Note: the PDK is modified. The flow below ran on IHP SG13G2 with a modified .lib file, in which the cells' delays, pin capacitances and power were randomly rescaled. The results are therefore not those of the original IHP SG13G2. The other PDK files (.lef, .gds, wire RC) are unchanged.

## config.mk

```make
export PLATFORM = ihp-sg13g2
export DESIGN_NAME = ternary_tile_sequencer_flat
export DESIGN_NICKNAME = d
export VERILOG_FILES = /design/src/rtl/ternary_tile_sequencer_if.sv /design/src/rtl/ternary_tile_sequencer.sv /design/src/flat_wrapper.sv
export SDC_FILE = /design/constraint.sdc
export NUM_CORES = 1
export LEC_CHECK = 0
export ABC_AREA = 1
export BUFFER_PORTS_ARGS = -buffer_cell sg13g2_buf_4
export CORE_ASPECT_RATIO = 0.5
export CORE_MARGIN = 25
export CORE_UTILIZATION = 55
export DETAILED_ROUTE_END_ITERATION = 16
export HOLD_SLACK_MARGIN = 0.12
export LIB_FILES = /design/modified/sg13g2_stdcell_typ_1p20V_25C.lib
export PLACE_DENSITY = 0.81
export SLEW_MARGIN = 20
export SYNTH_ARGS = -nofsm -noshare
export SYNTH_HDL_FRONTEND = slang
export SYNTH_SLANG_ARGS = --single-unit
```

## constraint.sdc

```tcl
create_clock -name clk -period 1.7 [get_ports clk]
set_input_delay 0.17 -clock clk [delete_from_list [all_inputs] [get_ports clk]]
set_output_delay 0.17 -clock clk [all_outputs]
set_load 0.01 [all_outputs]
```

## src/rtl/ternary_tile_sequencer_if.sv

```systemverilog
// Host-side streaming bundle for ternary_tile_sequencer: weight/activation beats in, result bytes out.
// Both directions use valid/ready: a transfer happens on a rising edge where valid and ready are both high.
interface ternary_tile_sequencer_if;
    logic       in_valid;
    logic       in_ready;
    logic [7:0] weights_in;
    logic [7:0] act_in;
    logic       out_valid;
    logic [7:0] out_data;
    logic       out_last;
    logic       out_ready;

    modport master (
        output in_valid, weights_in, act_in, out_ready,
        input  in_ready, out_valid, out_data, out_last
    );

    modport slave (
        input  in_valid, weights_in, act_in, out_ready,
        output in_ready, out_valid, out_data, out_last
    );
endinterface

```

## src/rtl/ternary_tile_sequencer.sv

```systemverilog
// Sequences one tile on the 4-row ternary systolic array: clear, feed K beats, copy, capture 4 bytes, emit.
// Optional macro SEQ_RELU_EN: captured bytes with bit 7 set are stored as zero.
module ternary_tile_sequencer #(
    parameter int H  = 4,
    parameter int KW = 8
) (
    input  logic                 clk,
    input  logic                 reset,
    input  logic                 start,
    input  logic [KW-1:0]        cfg_k,
    ternary_tile_sequencer_if.slave host,
    output logic [H-1:0]         arr_left_zero,
    output logic [H-1:0]         arr_left_sign,
    output logic [7:0]           arr_top,
    output logic                 arr_reset_acc,
    output logic                 arr_copy_out,
    output logic                 arr_restart_out,
    input  logic [7:0]           arr_out,
    output logic                 busy,
    output logic                 done,
    output logic [2:0]           dbg_state
);

    localparam logic [2:0] S_IDLE  = 3'd0;
    localparam logic [2:0] S_CLEAR = 3'd1;
    localparam logic [2:0] S_FEED  = 3'd2;
    localparam logic [2:0] S_DRAIN = 3'd3;
    localparam logic [2:0] S_READ  = 3'd4;
    localparam logic [2:0] S_EMIT  = 3'd5;

    logic [2:0]    state;
    logic [KW-1:0] k_reg;
    logic [KW-1:0] beat_cnt;
    logic [1:0]    idx;
    logic [7:0]    rbuf [H];
    logic [7:0]    capture;
    logic          accept;
    logic          emit_hs;
    logic [1:0]    code;

`ifdef SEQ_RELU_EN
    assign capture = arr_out[7] ? 8'h00 : arr_out;
`else
    assign capture = arr_out;
`endif

    assign accept          = (state == S_FEED) && host.in_valid;
    assign emit_hs         = (state == S_EMIT) && host.out_ready;
    assign host.in_ready   = (state == S_FEED);
    assign host.out_valid  = (state == S_EMIT);
    assign host.out_data   = (state == S_EMIT) ? rbuf[idx] : 8'h00;
    assign host.out_last   = (state == S_EMIT) && (idx == 2'd3);
    assign arr_reset_acc   = (state == S_CLEAR);
    assign arr_copy_out    = (state == S_DRAIN);
    assign arr_restart_out = (state == S_DRAIN);
    assign busy            = (state != S_IDLE);
    assign done            = emit_hs && (idx == 2'd3);
    assign dbg_state       = state;

    // Without an accepted beat the array sees zero weights, so its cycle adds nothing.
    always_comb begin
        arr_left_zero = '1;
        arr_left_sign = '0;
        arr_top       = 8'h00;
        code          = 2'b00;
        if (accept) begin
            arr_top = host.act_in;
            for (int i = 0; i < H; i++) begin
                code             = host.weights_in[2*(H-1-i) +: 2];
                arr_left_zero[i] = ~|code;
                arr_left_sign[i] = code[1];
            end
        end
    end

    always_ff @(posedge clk) begin
        if (reset) begin
            state    <= S_IDLE;
            k_reg    <= '0;
            beat_cnt <= '0;
            idx      <= 2'd0;
        end else begin
            case (state)
                S_IDLE: begin
                    if (start) begin
                        k_reg    <= cfg_k;
                        beat_cnt <= '0;
                        state    <= S_CLEAR;
                    end
                end
                S_CLEAR: state <= (k_reg == '0) ? S_DRAIN : S_FEED;
                S_FEED: begin
                    if (accept) begin
                        beat_cnt <= beat_cnt + 1'b1;
                        if (beat_cnt + 1'b1 == k_reg) state <= S_DRAIN;
                    end
                end
                S_DRAIN: begin
                    idx   <= 2'd0;
                    state <= S_READ;
                end
                // idx walks the queue while reading, then the buffer while emitting.
                S_READ: begin
                    rbuf[idx] <= capture;
                    idx       <= idx + 2'd1;
                    if (idx == 2'd3) state <= S_EMIT;
                end
                S_EMIT: begin
                    if (host.out_ready) begin
                        idx <= idx + 2'd1;
                        if (idx == 2'd3) state <= S_IDLE;
                    end
                end
                default: state <= S_IDLE;
            endcase
        end
    end

endmodule

```

## src/flat_wrapper.sv

```systemverilog
// flat-port wrapper written by rule: the top's interface ports become plain ports
module ternary_tile_sequencer_flat 
#(
    parameter int H  = 4,
    parameter int KW = 8
)
  (clk, reset, start, cfg_k, arr_left_zero, arr_left_sign, arr_top, arr_reset_acc, arr_copy_out, arr_restart_out, arr_out, busy, done, dbg_state, host_in_valid, host_weights_in, host_act_in, host_out_ready, host_in_ready, host_out_valid, host_out_data, host_out_last);
  ternary_tile_sequencer_if host_i ();
  input  logic clk;
  input  logic reset;
  input  logic start;
  input  logic [KW-1:0] cfg_k;
  output logic [H-1:0] arr_left_zero;
  output logic [H-1:0] arr_left_sign;
  output logic [7:0] arr_top;
  output logic arr_reset_acc;
  output logic arr_copy_out;
  output logic arr_restart_out;
  input  logic [7:0] arr_out;
  output logic busy;
  output logic done;
  output logic [2:0] dbg_state;
  input wire logic [$bits(host_i.in_valid)-1:0] host_in_valid;
  input wire logic [$bits(host_i.weights_in)-1:0] host_weights_in;
  input wire logic [$bits(host_i.act_in)-1:0] host_act_in;
  input wire logic [$bits(host_i.out_ready)-1:0] host_out_ready;
  output wire logic [$bits(host_i.in_ready)-1:0] host_in_ready;
  output wire logic [$bits(host_i.out_valid)-1:0] host_out_valid;
  output wire logic [$bits(host_i.out_data)-1:0] host_out_data;
  output wire logic [$bits(host_i.out_last)-1:0] host_out_last;
  assign host_i.in_valid = host_in_valid;
  assign host_i.weights_in = host_weights_in;
  assign host_i.act_in = host_act_in;
  assign host_i.out_ready = host_out_ready;
  assign host_in_ready = host_i.in_ready;
  assign host_out_valid = host_i.out_valid;
  assign host_out_data = host_i.out_data;
  assign host_out_last = host_i.out_last;
  ternary_tile_sequencer #(.H(H), .KW(KW)) u_core (.clk(clk), .reset(reset), .start(start), .cfg_k(cfg_k), .host(host_i), .arr_left_zero(arr_left_zero), .arr_left_sign(arr_left_sign), .arr_top(arr_top), .arr_reset_acc(arr_reset_acc), .arr_copy_out(arr_copy_out), .arr_restart_out(arr_restart_out), .arr_out(arr_out), .busy(busy), .done(done), .dbg_state(dbg_state));
endmodule
```

## ihp-sg13g2_excerpts/config.mk

```make
# From ihp-sg13g2/config.mk (excerpt)
# A value set with ?= is a default, which the design's own settings replace.
export DONT_USE_CELLS += \
sg13g2_lgcp_1 \
sg13g2_sighold \
sg13g2_slgcp_1 \
sg13g2_dfrbp_2
export IO_PLACER_V ?= Metal2
export IO_PLACER_H ?= Metal3
export CORE_MARGIN ?= 17.5
export PLACE_DENSITY ?= 0.65
export MIN_ROUTING_LAYER    ?= Metal2
export MAX_ROUTING_LAYER    ?= Metal5
```

## ihp-sg13g2_excerpts/tech.lef

```lef
# From ihp-sg13g2/lef/sg13g2_tech.lef (excerpt)
LAYER Metal1
  TYPE ROUTING ;
  DIRECTION HORIZONTAL ;
  PITCH 0.42 ;
  WIDTH 0.16 ;
END Metal1
LAYER Metal2
  TYPE ROUTING ;
  DIRECTION VERTICAL ;
  PITCH 0.48 ;
  WIDTH 0.20 ;
END Metal2
LAYER Metal3
  TYPE ROUTING ;
  DIRECTION HORIZONTAL ;
  PITCH 0.42 ;
  WIDTH 0.20 ;
END Metal3
LAYER Metal4
  TYPE ROUTING ;
  DIRECTION VERTICAL ;
  PITCH 0.48 ;
  WIDTH 0.20 ;
END Metal4
LAYER Metal5
  TYPE ROUTING ;
  DIRECTION HORIZONTAL ;
  PITCH 0.42 ;
  WIDTH 0.20 ;
END Metal5
# From ihp-sg13g2/lef/sg13g2_stdcell.lef (excerpt)
SITE CoreSite
  CLASS CORE ;
  SIZE 0.48 BY 3.78 ;
END CoreSite
```

## ihp-sg13g2_excerpts/setRC.tcl

```tcl
# From ihp-sg13g2/setRC.tcl (excerpt)
# kohm/um and pF/um, for estimates until the routed wires are extracted.
set_layer_rc -layer Metal2 -resistance 2.53519E-03 -capacitance 1.69121E-04
set_layer_rc -layer Metal3 -resistance 1.54329E-03 -capacitance 1.82832E-04
set_layer_rc -layer Metal4 -resistance 6.31424E-04 -capacitance 1.66454E-04
set_layer_rc -layer Metal5 -resistance 6.84051E-04 -capacitance 8.57431E-05
set_wire_rc -signal -resistance 2.07259E-03 -capacitance 1.73072E-04
set_wire_rc -clock -resistance 2.48603E-03 -capacitance 1.44812E-04
```

## ihp-sg13g2_excerpts/modified/cells.lib

```liberty
/* modified .lib: these are not the original PDK's values */
/* An excerpt, not the whole library; the values are the modified ones that the flow read. It holds,
   for a selection of cell families, the type with the most total area after synthesis of run 1. It
   also covers part of the worst setup path after synthesis of run 1. Delay tables are given for
   some arcs of that path, cut to the rows and columns near its slews and loads. Of an arc's
   conditions, only those that set its delay on the path are kept. The other tables are samples, cut
   to their first index points. Other cells, attributes and tables are omitted. */
/* /design/modified/sg13g2_stdcell_typ_1p20V_25C.lib (modified) */
library (sg13g2_stdcell_typ_1p20V_25C) {
  delay_model : table_lookup;
  capacitive_load_unit (1,pf);
  leakage_power_unit : "1pW";
  time_unit : "1ns";
  voltage_unit : "1V";
  nom_voltage : 1.2;
  power_lut_template (POWER_7x7ds1) {
    variable_1 : input_transition_time;
    variable_2 : total_output_net_capacitance;
  }
  lu_table_template (TIMING_DELAY_7x7ds1) {
    variable_1 : input_net_transition;
    variable_2 : total_output_net_capacitance;
  }
  power_lut_template (passive_POWER_7x1ds1) {
    variable_1 : input_transition_time;
  }
  cell (sg13g2_a21o_1) {
    area : 12.7008;
    cell_leakage_power : 121.888;
    pin (X) {
      direction : "output";
      function : "((A1*A2)+B1)";
      timing () {
        related_pin : "A1";
        timing_sense : positive_unate;
        timing_type : combinational;
        cell_rise (TIMING_DELAY_7x7ds1) {
          index_1 ("0.0186, 0.0966, 0.174");
          index_2 ("0.001, 0.0234");
          values ( \
            "0.064615, 0.121168", \
            "0.0933144, 0.149967", \
            "0.113654, 0.171205" \
          );
        }
      }
    }
    pin (A1) {
      direction : "input";
      capacitance : 0.00233712;
    }
    pin (A2) {
      direction : "input";
      capacitance : 0.00241431;
    }
    pin (B1) {
      direction : "input";
      capacitance : 0.0022632;
    }
  }
  cell (sg13g2_buf_2) {
    area : 9.072;
    cell_leakage_power : 143.421;
    pin (X) {
      direction : "output";
      function : "A";
      timing () {
        related_pin : "A";
        timing_sense : positive_unate;
        timing_type : combinational;
        cell_fall (TIMING_DELAY_7x7ds1) {
          index_1 ("0.0186, 0.0966");
          index_2 ("0.001, 0.0468");
          values ( \
            "0.0518905, 0.104183", \
            "0.0827294, 0.136127" \
          );
        }
      }
    }
    pin (A) {
      direction : "input";
      capacitance : 0.00222637;
    }
  }
  cell (sg13g2_dfrbpq_1) {
    area : 48.9888;
    cell_leakage_power : 347.151;
    pin (Q) {
      direction : "output";
      function : "IQ";
      timing () {
        related_pin : "CLK";
        timing_sense : non_unate;
        timing_type : rising_edge;
        cell_fall (TIMING_DELAY_7x7ds1) {
          index_1 ("0.0186, 0.0966, 0.174");
          index_2 ("0.0234, 0.039, 0.0648");
          values ( \
            "0.225847, 0.263229, 0.324928", \
            "0.266601, 0.304131, 0.365797", \
            "0.293876, 0.331365, 0.393011" \
          );
        }
      }
    }
    pin (CLK) {
      direction : "input";
      capacitance : 0.00312974;
      internal_power () {
        rise_power (passive_POWER_7x1ds1) {
          index_1 ("0.0186, 0.0966, 0.174");
          values ( \
            "0.0112677, 0.0108737, 0.0109006" \
          );
        }
      }
    }
    pin (D) {
      direction : "input";
      capacitance : 0.00160417;
    }
    pin (RESET_B) {
      direction : "input";
      capacitance : 0.00574793;
    }
    ff (IQ,IQN) {
      clear : "RESET_B'";
      clocked_on : "CLK";
      next_state : "D";
    }
  }
  cell (sg13g2_inv_1) {
    area : 5.4432;
    cell_leakage_power : 56.0728;
    pin (Y) {
      direction : "output";
      function : "!(A)";
    }
    pin (A) {
      direction : "input";
      capacitance : 0.00312552;
    }
  }
  cell (sg13g2_inv_2) {
    area : 7.2576;
    pin (Y) {
      direction : "output";
      function : "!(A)";
      timing () {
        related_pin : "A";
        timing_sense : negative_unate;
        timing_type : combinational;
        cell_rise (TIMING_DELAY_7x7ds1) {
          index_1 ("0.0186, 0.0966, 0.174");
          index_2 ("0.001, 0.0468, 0.078");
          values ( \
            "0.0116232, 0.0547964, 0.0829069", \
            "0.0218813, 0.0823654, 0.111603", \
            "0.0268622, 0.104068, 0.136815" \
          );
        }
      }
    }
    pin (A) {
      direction : "input";
      capacitance : 0.00618562;
    }
  }
  cell (sg13g2_mux2_1) {
    area : 18.144;
    cell_leakage_power : 130.56;
    pin (X) {
      direction : "output";
      function : "(!S*A0)+(S*A1)";
      timing () {
        related_pin : "A0";
        timing_sense : positive_unate;
        timing_type : combinational;
        cell_rise (TIMING_DELAY_7x7ds1) {
          index_1 ("0.0186, 0.0966, 0.174");
          index_2 ("0.001, 0.0234, 0.039");
          values ( \
            "0.0606548, 0.114873, 0.148953", \
            "0.08792, 0.142394, 0.176548", \
            "0.106474, 0.161633, 0.195897" \
          );
        }
      }
    }
    pin (A0) {
      direction : "input";
      capacitance : 0.00305861;
    }
    pin (A1) {
      direction : "input";
      capacitance : 0.00317307;
    }
    pin (S) {
      direction : "input";
      capacitance : 0.00555534;
    }
  }
  cell (sg13g2_nand2_1) {
    area : 7.2576;
    cell_leakage_power : 58.4968;
    pin (Y) {
      direction : "output";
      function : "!(A*B)";
      timing () {
        related_pin : "A";
        timing_sense : negative_unate;
        timing_type : combinational;
        cell_fall (TIMING_DELAY_7x7ds1) {
          index_1 ("0.0186, 0.0966, 0.174");
          index_2 ("0.001, 0.0234");
          values ( \
            "0.0189941, 0.0782095", \
            "0.0333467, 0.104327", \
            "0.0414368, 0.126755" \
          );
        }
      }
      internal_power () {
        related_pin : "B";
        rise_power (POWER_7x7ds1) {
          index_1 ("0.0186, 0.0966");
          index_2 ("0.001, 0.0234, 0.039");
          values ( \
            "0.00239769, 0.00257904, 0.0025487", \
            "0.00221017, 0.00241171, 0.0024181" \
          );
        }
      }
    }
    pin (A) {
      direction : "input";
      capacitance : 0.00239532;
    }
    pin (B) {
      direction : "input";
      capacitance : 0.00247184;
    }
  }
  cell (sg13g2_nor2_1) {
    area : 7.2576;
    cell_leakage_power : 47.2664;
    pin (Y) {
      direction : "output";
      function : "!(A+B)";
      timing () {
        related_pin : "A";
        timing_sense : negative_unate;
        timing_type : combinational;
        cell_rise (TIMING_DELAY_7x7ds1) {
          index_1 ("0.0966, 0.174, 0.3294");
          index_2 ("0.001, 0.0234");
          values ( \
            "0.0570812, 0.177515", \
            "0.0682672, 0.201141", \
            "0.0819582, 0.242699" \
          );
        }
      }
    }
    pin (A) {
      direction : "input";
      capacitance : 0.0031319;
    }
    pin (B) {
      direction : "input";
      capacitance : 0.00300663;
    }
  }
  cell (sg13g2_o21ai_1) {
    area : 9.072;
    cell_leakage_power : 86.1152;
    pin (Y) {
      direction : "output";
      function : "!((A1+A2)*B1)";
      timing () {
        related_pin : "B1";
        timing_sense : negative_unate;
        timing_type : combinational;
        when : "(!A1 * A2)";
        cell_fall (TIMING_DELAY_7x7ds1) {
          index_1 ("0.0186, 0.0966");
          index_2 ("0.001, 0.0234, 0.039");
          values ( \
            "0.0265633, 0.109116, 0.165026", \
            "0.0446473, 0.143467, 0.200218" \
          );
        }
      }
      internal_power () {
        related_pin : "B1";
        rise_power (POWER_7x7ds1) {
          index_1 ("0.0186, 0.0966");
          index_2 ("0.001, 0.0234, 0.039");
          values ( \
            "0.00146722, 0.00191215, 0.00190555", \
            "0.00133435, 0.00170767, 0.00174143" \
          );
        }
      }
    }
    pin (A1) {
      direction : "input";
      capacitance : 0.00404586;
    }
    pin (A2) {
      direction : "input";
      capacitance : 0.00400872;
    }
    pin (B1) {
      direction : "input";
      capacitance : 0.00385156;
    }
  }
  cell (sg13g2_tiehi) {
    area : 7.2576;
    cell_leakage_power : 59.2274;
    pin (L_HI) {
      direction : "output";
      function : "1";
    }
  }
  cell (sg13g2_xnor2_1) {
    area : 14.5152;
    cell_leakage_power : 116.86;
    pin (Y) {
      direction : "output";
      function : "!(A^B)";
      timing () {
        related_pin : "A";
        timing_sense : non_unate;
        timing_type : combinational;
        cell_rise (TIMING_DELAY_7x7ds1) {
          index_1 ("0.0186, 0.0966, 0.174");
          index_2 ("0.001, 0.0234");
          values ( \
            "0.0364454, 0.124898", \
            "0.0548983, 0.146451", \
            "0.0663616, 0.165066" \
          );
        }
      }
    }
    pin (A) {
      direction : "input";
      capacitance : 0.00567801;
    }
    pin (B) {
      direction : "input";
      capacitance : 0.00513919;
    }
  }
}
```

# results with the modified .lib
# Word level (Yosys, flattened, before mapping)

Memories as Yosys holds them, arrays and structs flattened. A register that Yosys moved wholly into a read port is not among the register bits.
Cells that the tools add are included.
Widths: inputs -> output; s select.

Bits in writable memories: 32
Bits of input ports: 37
Memories: 1
Word-level logic and storage cells: 63
Bits in registers: 21

Memories:

| name        | words | bits a word | rd ports | clocked after memory_dff | wr ports | RTL line                     | source |
|---|---|---|---|---|---|---|---|
| u_core.rbuf | 4     | 8           | 1        | 1                        | 1        | ternary_tile_sequencer.sv:35 | `logic [7:0] rbuf [H];` |

Equality and inequality tests: 13
Add/subtract/negate cells: 2
Mux-type cells: 22
Reduce and logical (&&, ||, !) cells: 21

Operators by type and width:

| cell                | number |
|---|---|
| $mux 8              | 4 |
| $mux 3              | 6 |
| $pmux 3 s6          | 1 |
| $pmux 8 s2          | 1 |
| $add 8x1->8 const B | 1 |
| $eq 8x8->1          | 1 |
| $logic_not 8->1     | 1 |
| $mux 4              | 2 |
| $ne 2x1->1 const B  | 4 |
| $reduce_or 2->1     | 4 |
| $eq 3x2->1 const B  | 2 |
| $eq 3x3->1 const B  | 2 |
| $mux 2              | 3 |
| $pmux 2 s3          | 1 |
| $reduce_and 6->1    | 1 |
| $reduce_bool 3->1   | 2 |
| $logic_and 1x1->1   | 4 |
| $logic_not 1->1     | 4 |
| $mux 1              | 4 |
| $ne 2x2->1 const B  | 2 |
| $reduce_and 2->1    | 2 |
| $eq 3x1->1 const B  | 1 |
| $logic_not 3->1     | 1 |
| $reduce_and 3->1    | 1 |
| 3 further kinds     | 3 |

# Depth between registers and ports, before layout

Gate-level depths: netlist of run 1.

Depth in word-level cells: 5
Mapped depth: 17

# Least setup slack after synthesis of run 1

Ideal clock, no wire load.

Path type: flip-flop to output port
Start: register u_core.state[0] (netlist: u_core.dbg_state[0])
End: output port arr_left_zero[0]
Arrival: 0.746 ns
Required time: 1.530 ns
Cell stages (with the launch flop): 9
Setup slack: 0.784 ns
Path through: dfrbpq_1 nor2_1 nand2_1 inv_1 nand2_1 buf_2 inv_2 buf_4 o21ai_1

Cells in the longest elaborated chain, start to end: 3

RTL lines:

| element                  | RTL line                     | source |
|---|---|---|
| start: declaration       | ternary_tile_sequencer.sv:31 | `logic [2:0] state;` |
| start signal: assignment | ternary_tile_sequencer.sv:91 | `S_CLEAR: state <= (k_reg == '0) ? S_DRAIN : S_FEED;` |
| $eq 3x2->1               | n/a                          |  |
| via host_in_ready        | flat_wrapper.sv:27           | `output wire logic [$bits(host_i.in_ready)-1:0] host_in_ready;` |
| $logic_and 1x1->1        | ternary_tile_sequencer.sv:47 | `assign accept = (state == S_FEED) && host.in_valid;` |
| $mux 4                   | ternary_tile_sequencer.sv:66 | `if (accept) begin` |
| end: declaration         | flat_wrapper.sv:13           | `output logic [H-1:0] arr_left_zero;` |

The timed path passes the listed nets, and every way through them passes these cells.

# Final worst setup path of run 1

Start: register u_core.state[0] (netlist: u_core.dbg_state[0])
End: output port arr_top[2]

Cells in the longest elaborated chain, start to end: 3

RTL lines:

| element           | RTL line                     | source |
|---|---|---|
| $eq 3x2->1        | ternary_tile_sequencer.sv:47 |  |
| $logic_and 1x1->1 | ternary_tile_sequencer.sv:47 |  |
| $mux 8            | ternary_tile_sequencer.sv:66 |  |
| end: declaration  | flat_wrapper.sv:15           | `output logic [7:0] arr_top;` |

Every way passes these cells.

# The excerpt's cells in the synthesized netlist of run 1

Instances and area:

| library cell                  | number | total area (um^2) |
|---|---|---|
| dfrbpq_1                      | 55     | 2694.4 |
| nand2_1                       | 103    | 747.5 |
| o21ai_1                       | 67     | 607.8 |
| inv_1                         | 95     | 517.1 |
| a21o_1                        | 15     | 190.5 |
| buf_2                         | 9      | 81.6 |
| nor2_1                        | 6      | 43.5 |
| mux2_1                        | 1      | 18.1 |
| inv_2                         | 2      | 14.5 |
| xnor2_1                       | 1      | 14.5 |
| tiehi                         | 1      | 7.3 |
| types not in the excerpt (12) | 78     | 758.4 |
| all cells                     | 433    | 5695.4 |

# Slew, load and delay along the worst setup path after synthesis of run 1

Ideal clock, no wire load.

Path type: flip-flop to output port
Launch clock arrival: 0.0000 ns

Arcs:

| library cell | timing arc | edges        | input transition (ns) | output load (pF) | arc delay (ns) |
|---|---|---|---|---|---|
| dfrbpq_1     | CLK to Q   | rise to fall | 0.0000                | 0.0306           | 0.2333 |
| nor2_1       | A to Y     | fall to rise | 0.1081                | 0.0098           | 0.1070 |
| nand2_1      | A to Y     | rise to fall | 0.0927                | 0.0054           | 0.0466 |
| inv_1        | A to Y     | fall to rise | 0.0352                | 0.0167           | 0.0475 |
| nand2_1      | A to Y     | rise to fall | 0.0499                | 0.0022           | 0.0282 |
| buf_2        | A to X     | fall to fall | 0.0198                | 0.0344           | 0.0905 |
| inv_2        | A to Y     | fall to rise | 0.0544                | 0.0204           | 0.0380 |
| buf_4        | A to X     | rise to rise | 0.0351                | 0.0304           | 0.0882 |
| o21ai_1      | B1 to Y    | rise to fall | 0.0404                | 0.0100           | 0.0666 |

Arrival: 0.7460 ns
Required time: 1.5300 ns
Setup slack: 0.7840 ns

# results with the modified .lib
==> impl_metrics.tcl, run 1 <==
set metrics [dict create \
    critical_path_required_ns 1.53 \
    critPathMaxStageDelay_ns 0.25 \
    io_buffers 71 \
    num_vias 2839 \
    rsz0062_at_grt "no" \
    synth_compound_area_share_pct 14.3 \
    r2r_cells 9 \
    wl_um 11000 \
    yosysWarnings 1 \
    ctsResizeCount 0 \
    synthMuxAreaShare_pct 0.319 \
    syn_area_um2 5700 \
    cellPowerDensity_nw_per_um2 583 \
    critical-path-top-delay-family "buffers and inverters" \
    grt_max_degree 9 \
    cts_buffers 9 \
    fp-row-count 18 \
    fin_nets 609 \
    crit_top_cell "nand2_1" \
    largest_reg_flops 32 \
    worstMarginPinSlew_ns 0.163 \
    drive_above_1_share_pct 15.4 \
    synth_cell_types 23 \
    status "completed" \
    hold_ws_ns 0.220 \
    die_h_um 122 \
    tritoncts "built" \
    fmax_mhz 793 \
    syn-mean-instance-area_um2 13.2 \
    drv_fanout 0 \
    cp-end-kind "output pin" \
    cp_cell_sequence "nor2_1, nand2_1, inv_1, nand2_1, inv_2, buf_1, buf_1, nand2_1, inv_1, buf_4" \
    io_pins 72 \
    gp_congestion 0.583 \
    ant_nets 0 \
    synth_xor_xnor_area_share_pct 0.255 \
    drv_slew 0 \
    maxCapViolations 0 \
    die_x_um 194 \
    p_leak_nw 169 \
    grt_pass1_wl_um 17300 \
    setup_violations 0 \
    ys_seq_area_share_pct 47.3 \
    wl_per_cell_um 19.3 \
    numClockSinks 55 \
    synth_comb_area_leader "simple AND/OR/NAND/NOR gates" \
    first_iter_violations 131 \
    min_period_ns 1.26 \
    cts_max_level 3 \
    critPathMaxFanout 8 \
    ys_seq_elements 55 \
    reg2reg_from "u_core.dbg_state[1]$_SDFFE_PP0P_" \
    overflow 0 \
    cts.path.max_buffers 2 \
    n_fill_cell 482 \
    grt_use_metal4_pct 0 \
    grt.busiest_layer "Metal2" \
    drc_errors 0 \
    nWellTaps 0 \
    grt_pass1_vias 2836 \
    worstSetupPathType "reg2out" \
    hpwl_um 9090 \
    antennaDiodeCount 0 \
    gr-usage-metal2_pct 15.6 \
    grt_use_metal3_pct 10.8 \
    hold_class "in2reg" \
    clkTransAtPathRegs_ns 0.03 \
    clock_skew_ns 0.00284 \
    dieArea_um2 23600 \
    start_kind "flop" \
    cp.depth 10 \
    worstPathArrival_ns 1.09 \
    startpoint "u_core.dbg_state[0]$_SDFFE_PP0P_" \
    synth-simple-area-share_pct 24.9 \
    grt_use_total_pct 6.46 \
    min_path_cells 3 \
    insertion_delay_ns 0.14 \
    root_buffer "buf_8" \
    hp-start "arr_out[4]" \
    fin_setup_tns_ns 0 \
    syn2layout_area_growth_pct 28.3 \
    postCtsSetupBuffers 0 \
    drt-pass1-iter-count 4 \
    synthCells 433 \
    hold_buffers 0 \
    peakVddDrop_mv 5.71 \
    finalHoldViolCount 0 \
    initial_utilization_pct 58.5 \
    crit_slowest_cell "dfrbpq_1" \
    core_um2 9730 \
    via_per_inst 4.97 \
    slew_headroom_pct 93.5 \
    path_buf_inv 6 \
    period_share_pct 74.2 \
    antenna_found_initial 0 \
]
[tightest hold or removal path, cell delays in order]
cell and delay, ns:
buf_4 0.05, inv_1 0.05, o21ai_1 0.06
[final cells by class]
class                           instances  area, um^2  share of cell area, %
Clock buffer                           10         227                   3.10
Inverter                               97         532                   7.28
Multi-Input combinational cell        262        2270                   31.1
Tie cell                               55         399                   5.46
Timing Repair Buffer                   92        1180                   16.2
Sequential cell                        55        2690                   36.9
[metal layers]
metal / vias up / routed length [um]
Metal5: - / 0
Metal4: 0 / 228
Metal3: 46 / 5150
Metal2: 1194 / 5660
Metal1: 1599 / -
[metrics by stage]
| step | utilization (%) | std cells | cell area (um^2) | setup WS [ns] | total power, mW |
|---|---|---|---|---|---|
| finish | 75.1 | 571 | 7300 | 0.439 | 4.26 |
| global placement | 72.7 | 561 | 7080 | 0.648 | 3.46 |
| CTS | 75.1 | 571 | 7300 | 0.448 | 4.28 |
| floorplan | - | 487 | 6090 | 0.784 | 3.09 |
| detailed placement | 72.7 | 561 | 7080 | 0.606 | 3.49 |
| global route | 75.1 | 571 | 7300 | 0.299 | 4.48 |
[where the power goes]
| part | total (mW) | switching [mW] | internal [mW] |
|---|---|---|---|
| Clock | 0.776 | 0.309 | 0.466 |
| Combinational | 1.13 | 0.561 | 0.568 |
| Sequential | 2.35 | 0.124 | 2.23 |
| Total | 4.26 | 0.995 | 3.26 |
[cell usage after synthesis (all sizes together)]
master / count / area share (%)
nand4: 2 / 0.38
nand3: 35 / 5.6
buf: 18 / 3.4
a21oi: 2 / 0.32
tiehi: 1 / 0.13
inv: 97 / 9.3
mux2: 1 / 0.32
nand3b: 1 / 0.22
nand2b: 22 / 3.5
nor2: 7 / 0.96
nor2b: 1 / 0.22
nand2: 106 / 14
xnor2: 1 / 0.25
a21o: 15 / 3.3
nor4: 2 / 0.38
o21ai: 67 / 11
dfrbpq: 55 / 47
[cell families after synthesis]
| kind of cell | after synthesis |
|---|---|
| simple gates | 176 |
| buf+inv | 115 |
| compound gates | 84 |
| flops | 55 |
| xor+xnor | 1 |
| mux | 1 |
| other cells | 1 |
[final timing paths]
check	endpoint	slack, ns
max	arr_top[2]	0.44
min	u_core.rbuf[3][4]$_DFFE_PP_	0.22
max reg2reg	u_core.rbuf[1][4]$_DFFE_PP_	0.65
min reg2reg	u_core.rbuf[1][5]$_DFFE_PP_	0.28
[layout by cell type (no fill, tap or decap)]
cell / count
nor2b_2: 1
nand2b_1: 22
inv_2: 2
xnor2_1: 1
nor2_1: 6
nand4_1: 2
nand3b_1: 1
buf_4: 72
a21o_1: 15
nor2_2: 1
buf_8: 9
buf_1: 21
mux2_1: 1
dfrbpq_1: 55
inv_1: 95
o21ai_1: 67
nand3_1: 35
nand2_1: 103
nor4_1: 2
nand2_2: 3
a21oi_1: 2
tiehi: 55
Power figures use the tool's default switching activity.
==> inputs of run 2 (changes only) <==
--- a/config.mk
+++ b/config.mk
@@ -9,11 +9,11 @@
 export BUFFER_PORTS_ARGS = -buffer_cell sg13g2_buf_4
 export CORE_ASPECT_RATIO = 0.5
 export CORE_MARGIN = 25
-export CORE_UTILIZATION = 55
+export CORE_UTILIZATION = 50
 export DETAILED_ROUTE_END_ITERATION = 16
 export HOLD_SLACK_MARGIN = 0.12
 export LIB_FILES = /design/modified/sg13g2_stdcell_typ_1p20V_25C.lib
-export PLACE_DENSITY = 0.81
+export PLACE_DENSITY = 0.78
 export SLEW_MARGIN = 20
 export SYNTH_ARGS = -nofsm -noshare
 export SYNTH_HDL_FRONTEND = slang
==> constraint.sdc (replaced) <==
create_clock -name clk -period 1.1 [get_ports clk]
set_input_delay 0.11 -clock clk [delete_from_list [all_inputs] [get_ports clk]]
set_output_delay 0.11 -clock clk [all_outputs]
set_load 0.01 [all_outputs]
# results with the modified .lib
==> impl_metrics.tcl, run 2 (synthesized netlist as in run 1, its figures left out) <==
set metrics [dict create \
    status "completed" \
    cts_max_level 3 \
    syn2layout_area_growth_pct 28.8 \
    critPathMaxStageDelay_ns 0.26 \
    layout_common_cells "nand2_1, inv_1, buf_4" \
    grt_pass1_wl_um 17700 \
    finalHoldViolCount 0 \
    hpwl_um 9040 \
    num_vias 2783 \
    antennaDiodeCount 0 \
    start_kind "flop" \
    setup_violations 0 \
    min_period_ns 1.01 \
    wl_per_cell_um 19.0 \
    numClockSinks 55 \
    initial_utilization_pct 52.8 \
    cts_buffers 9 \
    worstMarginPinSlew_ns 0.161 \
    drc_errors 0 \
    clock_skew_ns 0.00257 \
    largest_reg_flops 32 \
    critPathMaxFanout 7 \
    internal-power_mw 5.05 \
    clock_power_share_pct 18.1 \
    drt-pass1-iter-count 4 \
    fmax_mhz 992 \
    cellPowerDensity_nw_per_um2 896 \
    grt_pass1_vias 2954 \
    io_pins 72 \
    tritoncts "built" \
    clkTransAtPathRegs_ns 0.03 \
    overflow 0 \
    final_util_pct 68.0 \
    die_h_um 125 \
    nWellTaps 0 \
    pwr-share-comb_pct 26.8 \
    swShare_pct 23.1 \
    drive_above_1_share_pct 16.0 \
    postCtsSetupBuffers 0 \
    gp_congestion 0.582 \
    wl_um 10900 \
    drv_fanout 0 \
    fin_nets 612 \
    slew_headroom_pct 93.6 \
    final_common_cell "nand2_1" \
    die_x_um 201 \
    ant_nets 0 \
    worstSetupPathType "reg2out" \
    switching_power_mw 1.52 \
    hold_class "in2reg" \
    core_um2 10800 \
    rsz0062_at_grt "yes" \
    io_buffers 71 \
    grt_max_degree 9 \
    seqPwrFrac_pct 55.2 \
    maxCapViolations 0 \
    first_iter_violations 127 \
    drv_slew 0 \
    n_fill_cell 571 \
    root_buffer "buf_8" \
    hold_buffers 0 \
    grt_use_total_pct 6.09 \
    period_share_pct 91.7 \
    cp_cell_sequence "buf_1, o21ai_1, inv_1, o21ai_1, a21o_1, inv_1, buf_4" \
    crit_slowest_cell "dfrbpq_1" \
    insertion_delay_ns 0.14 \
    dieArea_um2 25200 \
    via_per_inst 4.85 \
    worstPathArrival_ns 0.90 \
    hold_ws_ns 0.163 \
    peakVddDrop_mv 16.8 \
    cp-end-kind "output pin" \
    critical_path_required_ns 0.99 \
    antenna_found_initial 0 \
    power_mw 6.57 \
    cts.path.max_buffers 2 \
    fp-row-count 19 \
    p_leak_nw 233 \
]
-- run 2: worst paths after layout --
kind / startpoint / to / slack [ns] / cells after the start
worst min register to register: u_core.rbuf[0][5]$_DFFE_PP_ / u_core.rbuf[0][5]$_DFFE_PP_ / 0.28 / 2
worst min-delay path: arr_out[6] / u_core.rbuf[2][6]$_DFFE_PP_ / 0.16 / 3
worst max register to register: u_core.beat_cnt[0]$_SDFFE_PP0P_ / u_core.dbg_state[2]$_SDFFE_PP0P_ / 0.11 / 14
worst max-delay path: flop / host_out_data[3] / 0.09 / 7
-- run 2: final cells by class --
class                   count  area, um^2  share of cell area [%]
flip-flops and latches     55        2690                    36.7
clock buffers              10         227                    3.09
multi-input cells         262        2280                    31.0
tie cells                  55         399                    5.44
repair buffers             95        1210                    16.5
inverters                  97         532                    7.25
-- run 2: critical path: cells and delay by family, from the launching register on --
kind,cells,cell delay (ns)
buffers and inverters,4,0.29
flip-flops,1,0.26
AO/OA/AOI/OAI,3,0.22
-- run 2: layer usage --
metal | routed length [um] | GRT usage, % | vias to the layer above
Metal3 | 4880 | 10.1 | 27
Metal5 | 0 | 0 | -
Metal2 | 5880 | 14.8 | 1149
Metal4 | 139 | 0 | 0
Metal1 | - | - | 1607
-- run 2: repair_timing --
item,4_1_cts,5_1_grt
endpoints found under the hold margin,0,0
setup endpoints to repair,0,20
resized for setup,0,4
-- run 2: power by group through the flow --
stage          clock, mW  sequential [mW]  combinational (mW)
2_1_floorplan          0             3.60                1.18
3_3_place_gp           0             3.63                1.73
3_5_place_dp           0             3.65                1.77
4_1_cts             1.23             3.62                1.77
5_1_grt             1.30             3.67                1.99
6_report            1.19             3.63                1.76
-- run 2: through the flow --
stage | instance area (um^2) | cells | TNS [ns] | worst slack (ns)
floorplan | 6090 | 487 | 0 | 0.244
global placement | 7100 | 564 | 0 | 0.150
detailed placement | 7100 | 564 | 0 | 0.117
CTS | 7330 | 574 | 0 | 0.0243
global route | 7340 | 574 | -0.0968 | -0.0222
finish | 7340 | 574 | 0 | 0.0917
==> inputs of run 3 (changes only) <==
--- a/config.mk
+++ b/config.mk
@@ -14,6 +14,7 @@
 export HOLD_SLACK_MARGIN = 0.12
 export LIB_FILES = /design/modified/sg13g2_stdcell_typ_1p20V_25C.lib
 export PLACE_DENSITY = 0.78
+export RECOVER_POWER = 100
 export SLEW_MARGIN = 20
 export SYNTH_ARGS = -nofsm -noshare
 export SYNTH_HDL_FRONTEND = slang
# results with the modified .lib
==> impl_metrics.tcl, run 3 (synthesized netlist as in run 1, its figures left out) <==
set metrics [dict create \
    antenna_found_initial 0 \
    io_buffers 71 \
    wl_per_cell_um 19.0 \
    worstPathArrival_ns 1.01 \
    min_path_cells 3 \
    status "completed" \
    via_per_inst 4.84 \
    die_x_um 201 \
    root_buffer "buf_8" \
    first_iter_violations 145 \
    fmax_mhz 985 \
    ant_nets 0 \
    period_share_pct 92.2 \
    start_kind "flop" \
    drv_slew 0 \
    drive_above_1_share_pct 13.9 \
    hold_end "u_core.rbuf[2][6]$_DFFE_PP_" \
    fp-row-count 19 \
    cp-end-kind "flop" \
    hpwl_um 9040 \
    wl_um 10900 \
    maxCapViolations 0 \
    num_vias 2777 \
    slew_headroom_pct 93.6 \
    drt-pass1-iter-count 4 \
    syn2layout_area_growth_pct 27.6 \
    clock_skew_ns 0.00230 \
    min_period_ns 1.01 \
    placed_cells 564 \
    nWellTaps 0 \
    grt_max_degree 9 \
    drc_errors 0 \
    grt_pass1_vias 2954 \
    tritoncts "built" \
    grt_pass1_wl_um 17700 \
    r2r_slack_ns 0.09 \
    hold_class "in2reg" \
    critPathMaxFanout 8 \
    hp-start "arr_out[6]" \
    grt_use_metal4_pct 0 \
    instances_no_fill 574 \
    numClockSinks 55 \
    fin_nets 612 \
    gr-usage-metal2_pct 14.8 \
    die_h_um 125 \
    grt.busiest_layer "Metal2" \
    p_leak_nw 235 \
    postCtsSetupBuffers 0 \
    r2r_cells 8 \
    hold_buffers 0 \
    grt_use_metal3_pct 10.1 \
    initial_utilization_pct 52.8 \
    cellPowerDensity_nw_per_um2 893 \
    worstMarginPinSlew_ns 0.162 \
    overflow 0 \
    hold_ws_ns 0.164 \
    insertion_delay_ns 0.14 \
    rsz0062_at_grt "yes" \
    rr_endpoint "u_core.rbuf[2][3]$_DFFE_PP_" \
    critical_path_required_ns 1.10 \
    antennaDiodeCount 0 \
    cts.path.max_buffers 2 \
    drv_fanout 0 \
    reg2reg_from "u_core.dbg_state[1]$_SDFFE_PP0P_" \
    largest_reg_flops 32 \
    io_pins 72 \
    cts_buffers 9 \
    n_fill_cell 582 \
    setup_violations 0 \
    core_um2 10800 \
    peakVddDrop_mv 16.8 \
    dieArea_um2 25200 \
    final_common_cell "nand2_1" \
    cts_max_level 3 \
    finalHoldViolCount 0 \
    gp_congestion 0.582 \
    layout_common_cells "nand2_1, inv_1, o21ai_1" \
    clkTransAtPathRegs_ns 0.03 \
    worstSetupPathType "reg2reg" \
    ctsResizeCount 0 \
    grt_use_total_pct 6.09 \
]
run 3: cell count changes in the layout (fill, tap and decap cells not counted):
cell,change
buf_1,+8
buf_4,-8
inv_1,+1
inv_2,-1
nand2_1,+1
nand2_2,-1
nor2_1,+2
nor2_2,-2
run 3: metrics by stage:
step	TNS [ns]	power [mW]	util [%]	worst slack [ns]	area (um^2)
floorplan	0	4.78	-	0.244	6090
global placement	0	5.36	65.8	0.150	7100
detailed placement	0	5.41	65.8	0.117	7100
CTS	0	6.62	67.9	0.0243	7330
global route	-0.301	6.88	67.3	-0.0222	7270
finish	0	6.49	67.3	0.0853	7270
run 3: worst max-delay path, stage by stage (launching register included):
cell	delay (ns)
dfrbpq_1	0.21
inv_1	0.06
nand2_1	0.04
inv_1	0.04
nand2_1	0.04
nor2_1	0.11
nand3_1	0.12
buf_1	0.15
o21ai_1	0.09
run 3: cell type report:
type                            count  area [um^2]  share of cell area (%)
Clock buffer                       10          227                    3.12
Sequential cell                    55         2690                    37.1
Tie cell                           55          399                    5.49
Inverter                           97          530                    7.29
Multi-Input combinational cell    262         2270                    31.2
Timing Repair Buffer               95         1150                    15.8
run 3: per-layer routing:
metal	vias up	wire, um	part of all wire [%]
Metal5	-	0	0
Metal3	17	4900	45
Metal1	1608	-	-
Metal4	0	119	1.1
Metal2	1152	5870	54
run 3: worst max-delay path by stage:
stage / depth (start not counted) / slack [ns] / end / start
5_1_grt: 7 / -0.02 / host_out_data[4] / flop
2_1_floorplan: 8 / 0.24 / arr_left_zero[0] / u_core.dbg_state[0]$_SDFFE_PP0P_
3_3_place_gp: 14 / 0.15 / u_core.dbg_state[2]$_SDFFE_PP0P_ / u_core.beat_cnt[0]$_SDFFE_PP0P_
3_5_place_dp: 14 / 0.12 / u_core.dbg_state[2]$_SDFFE_PP0P_ / u_core.beat_cnt[0]$_SDFFE_PP0P_
6_report: 8 / 0.09 / u_core.rbuf[2][3]$_DFFE_PP_ / u_core.dbg_state[1]$_SDFFE_PP0P_
4_1_cts: 9 / 0.02 / arr_top[6] / u_core.dbg_state[2]$_SDFFE_PP0P_
run 3: report_power, final:
| group | switching (mW) | internal [mW] |
|---|---|---|
| clock network | 0.467 | 0.719 |
| logic | 0.861 | 0.825 |
| registers | 0.176 | 3.44 |
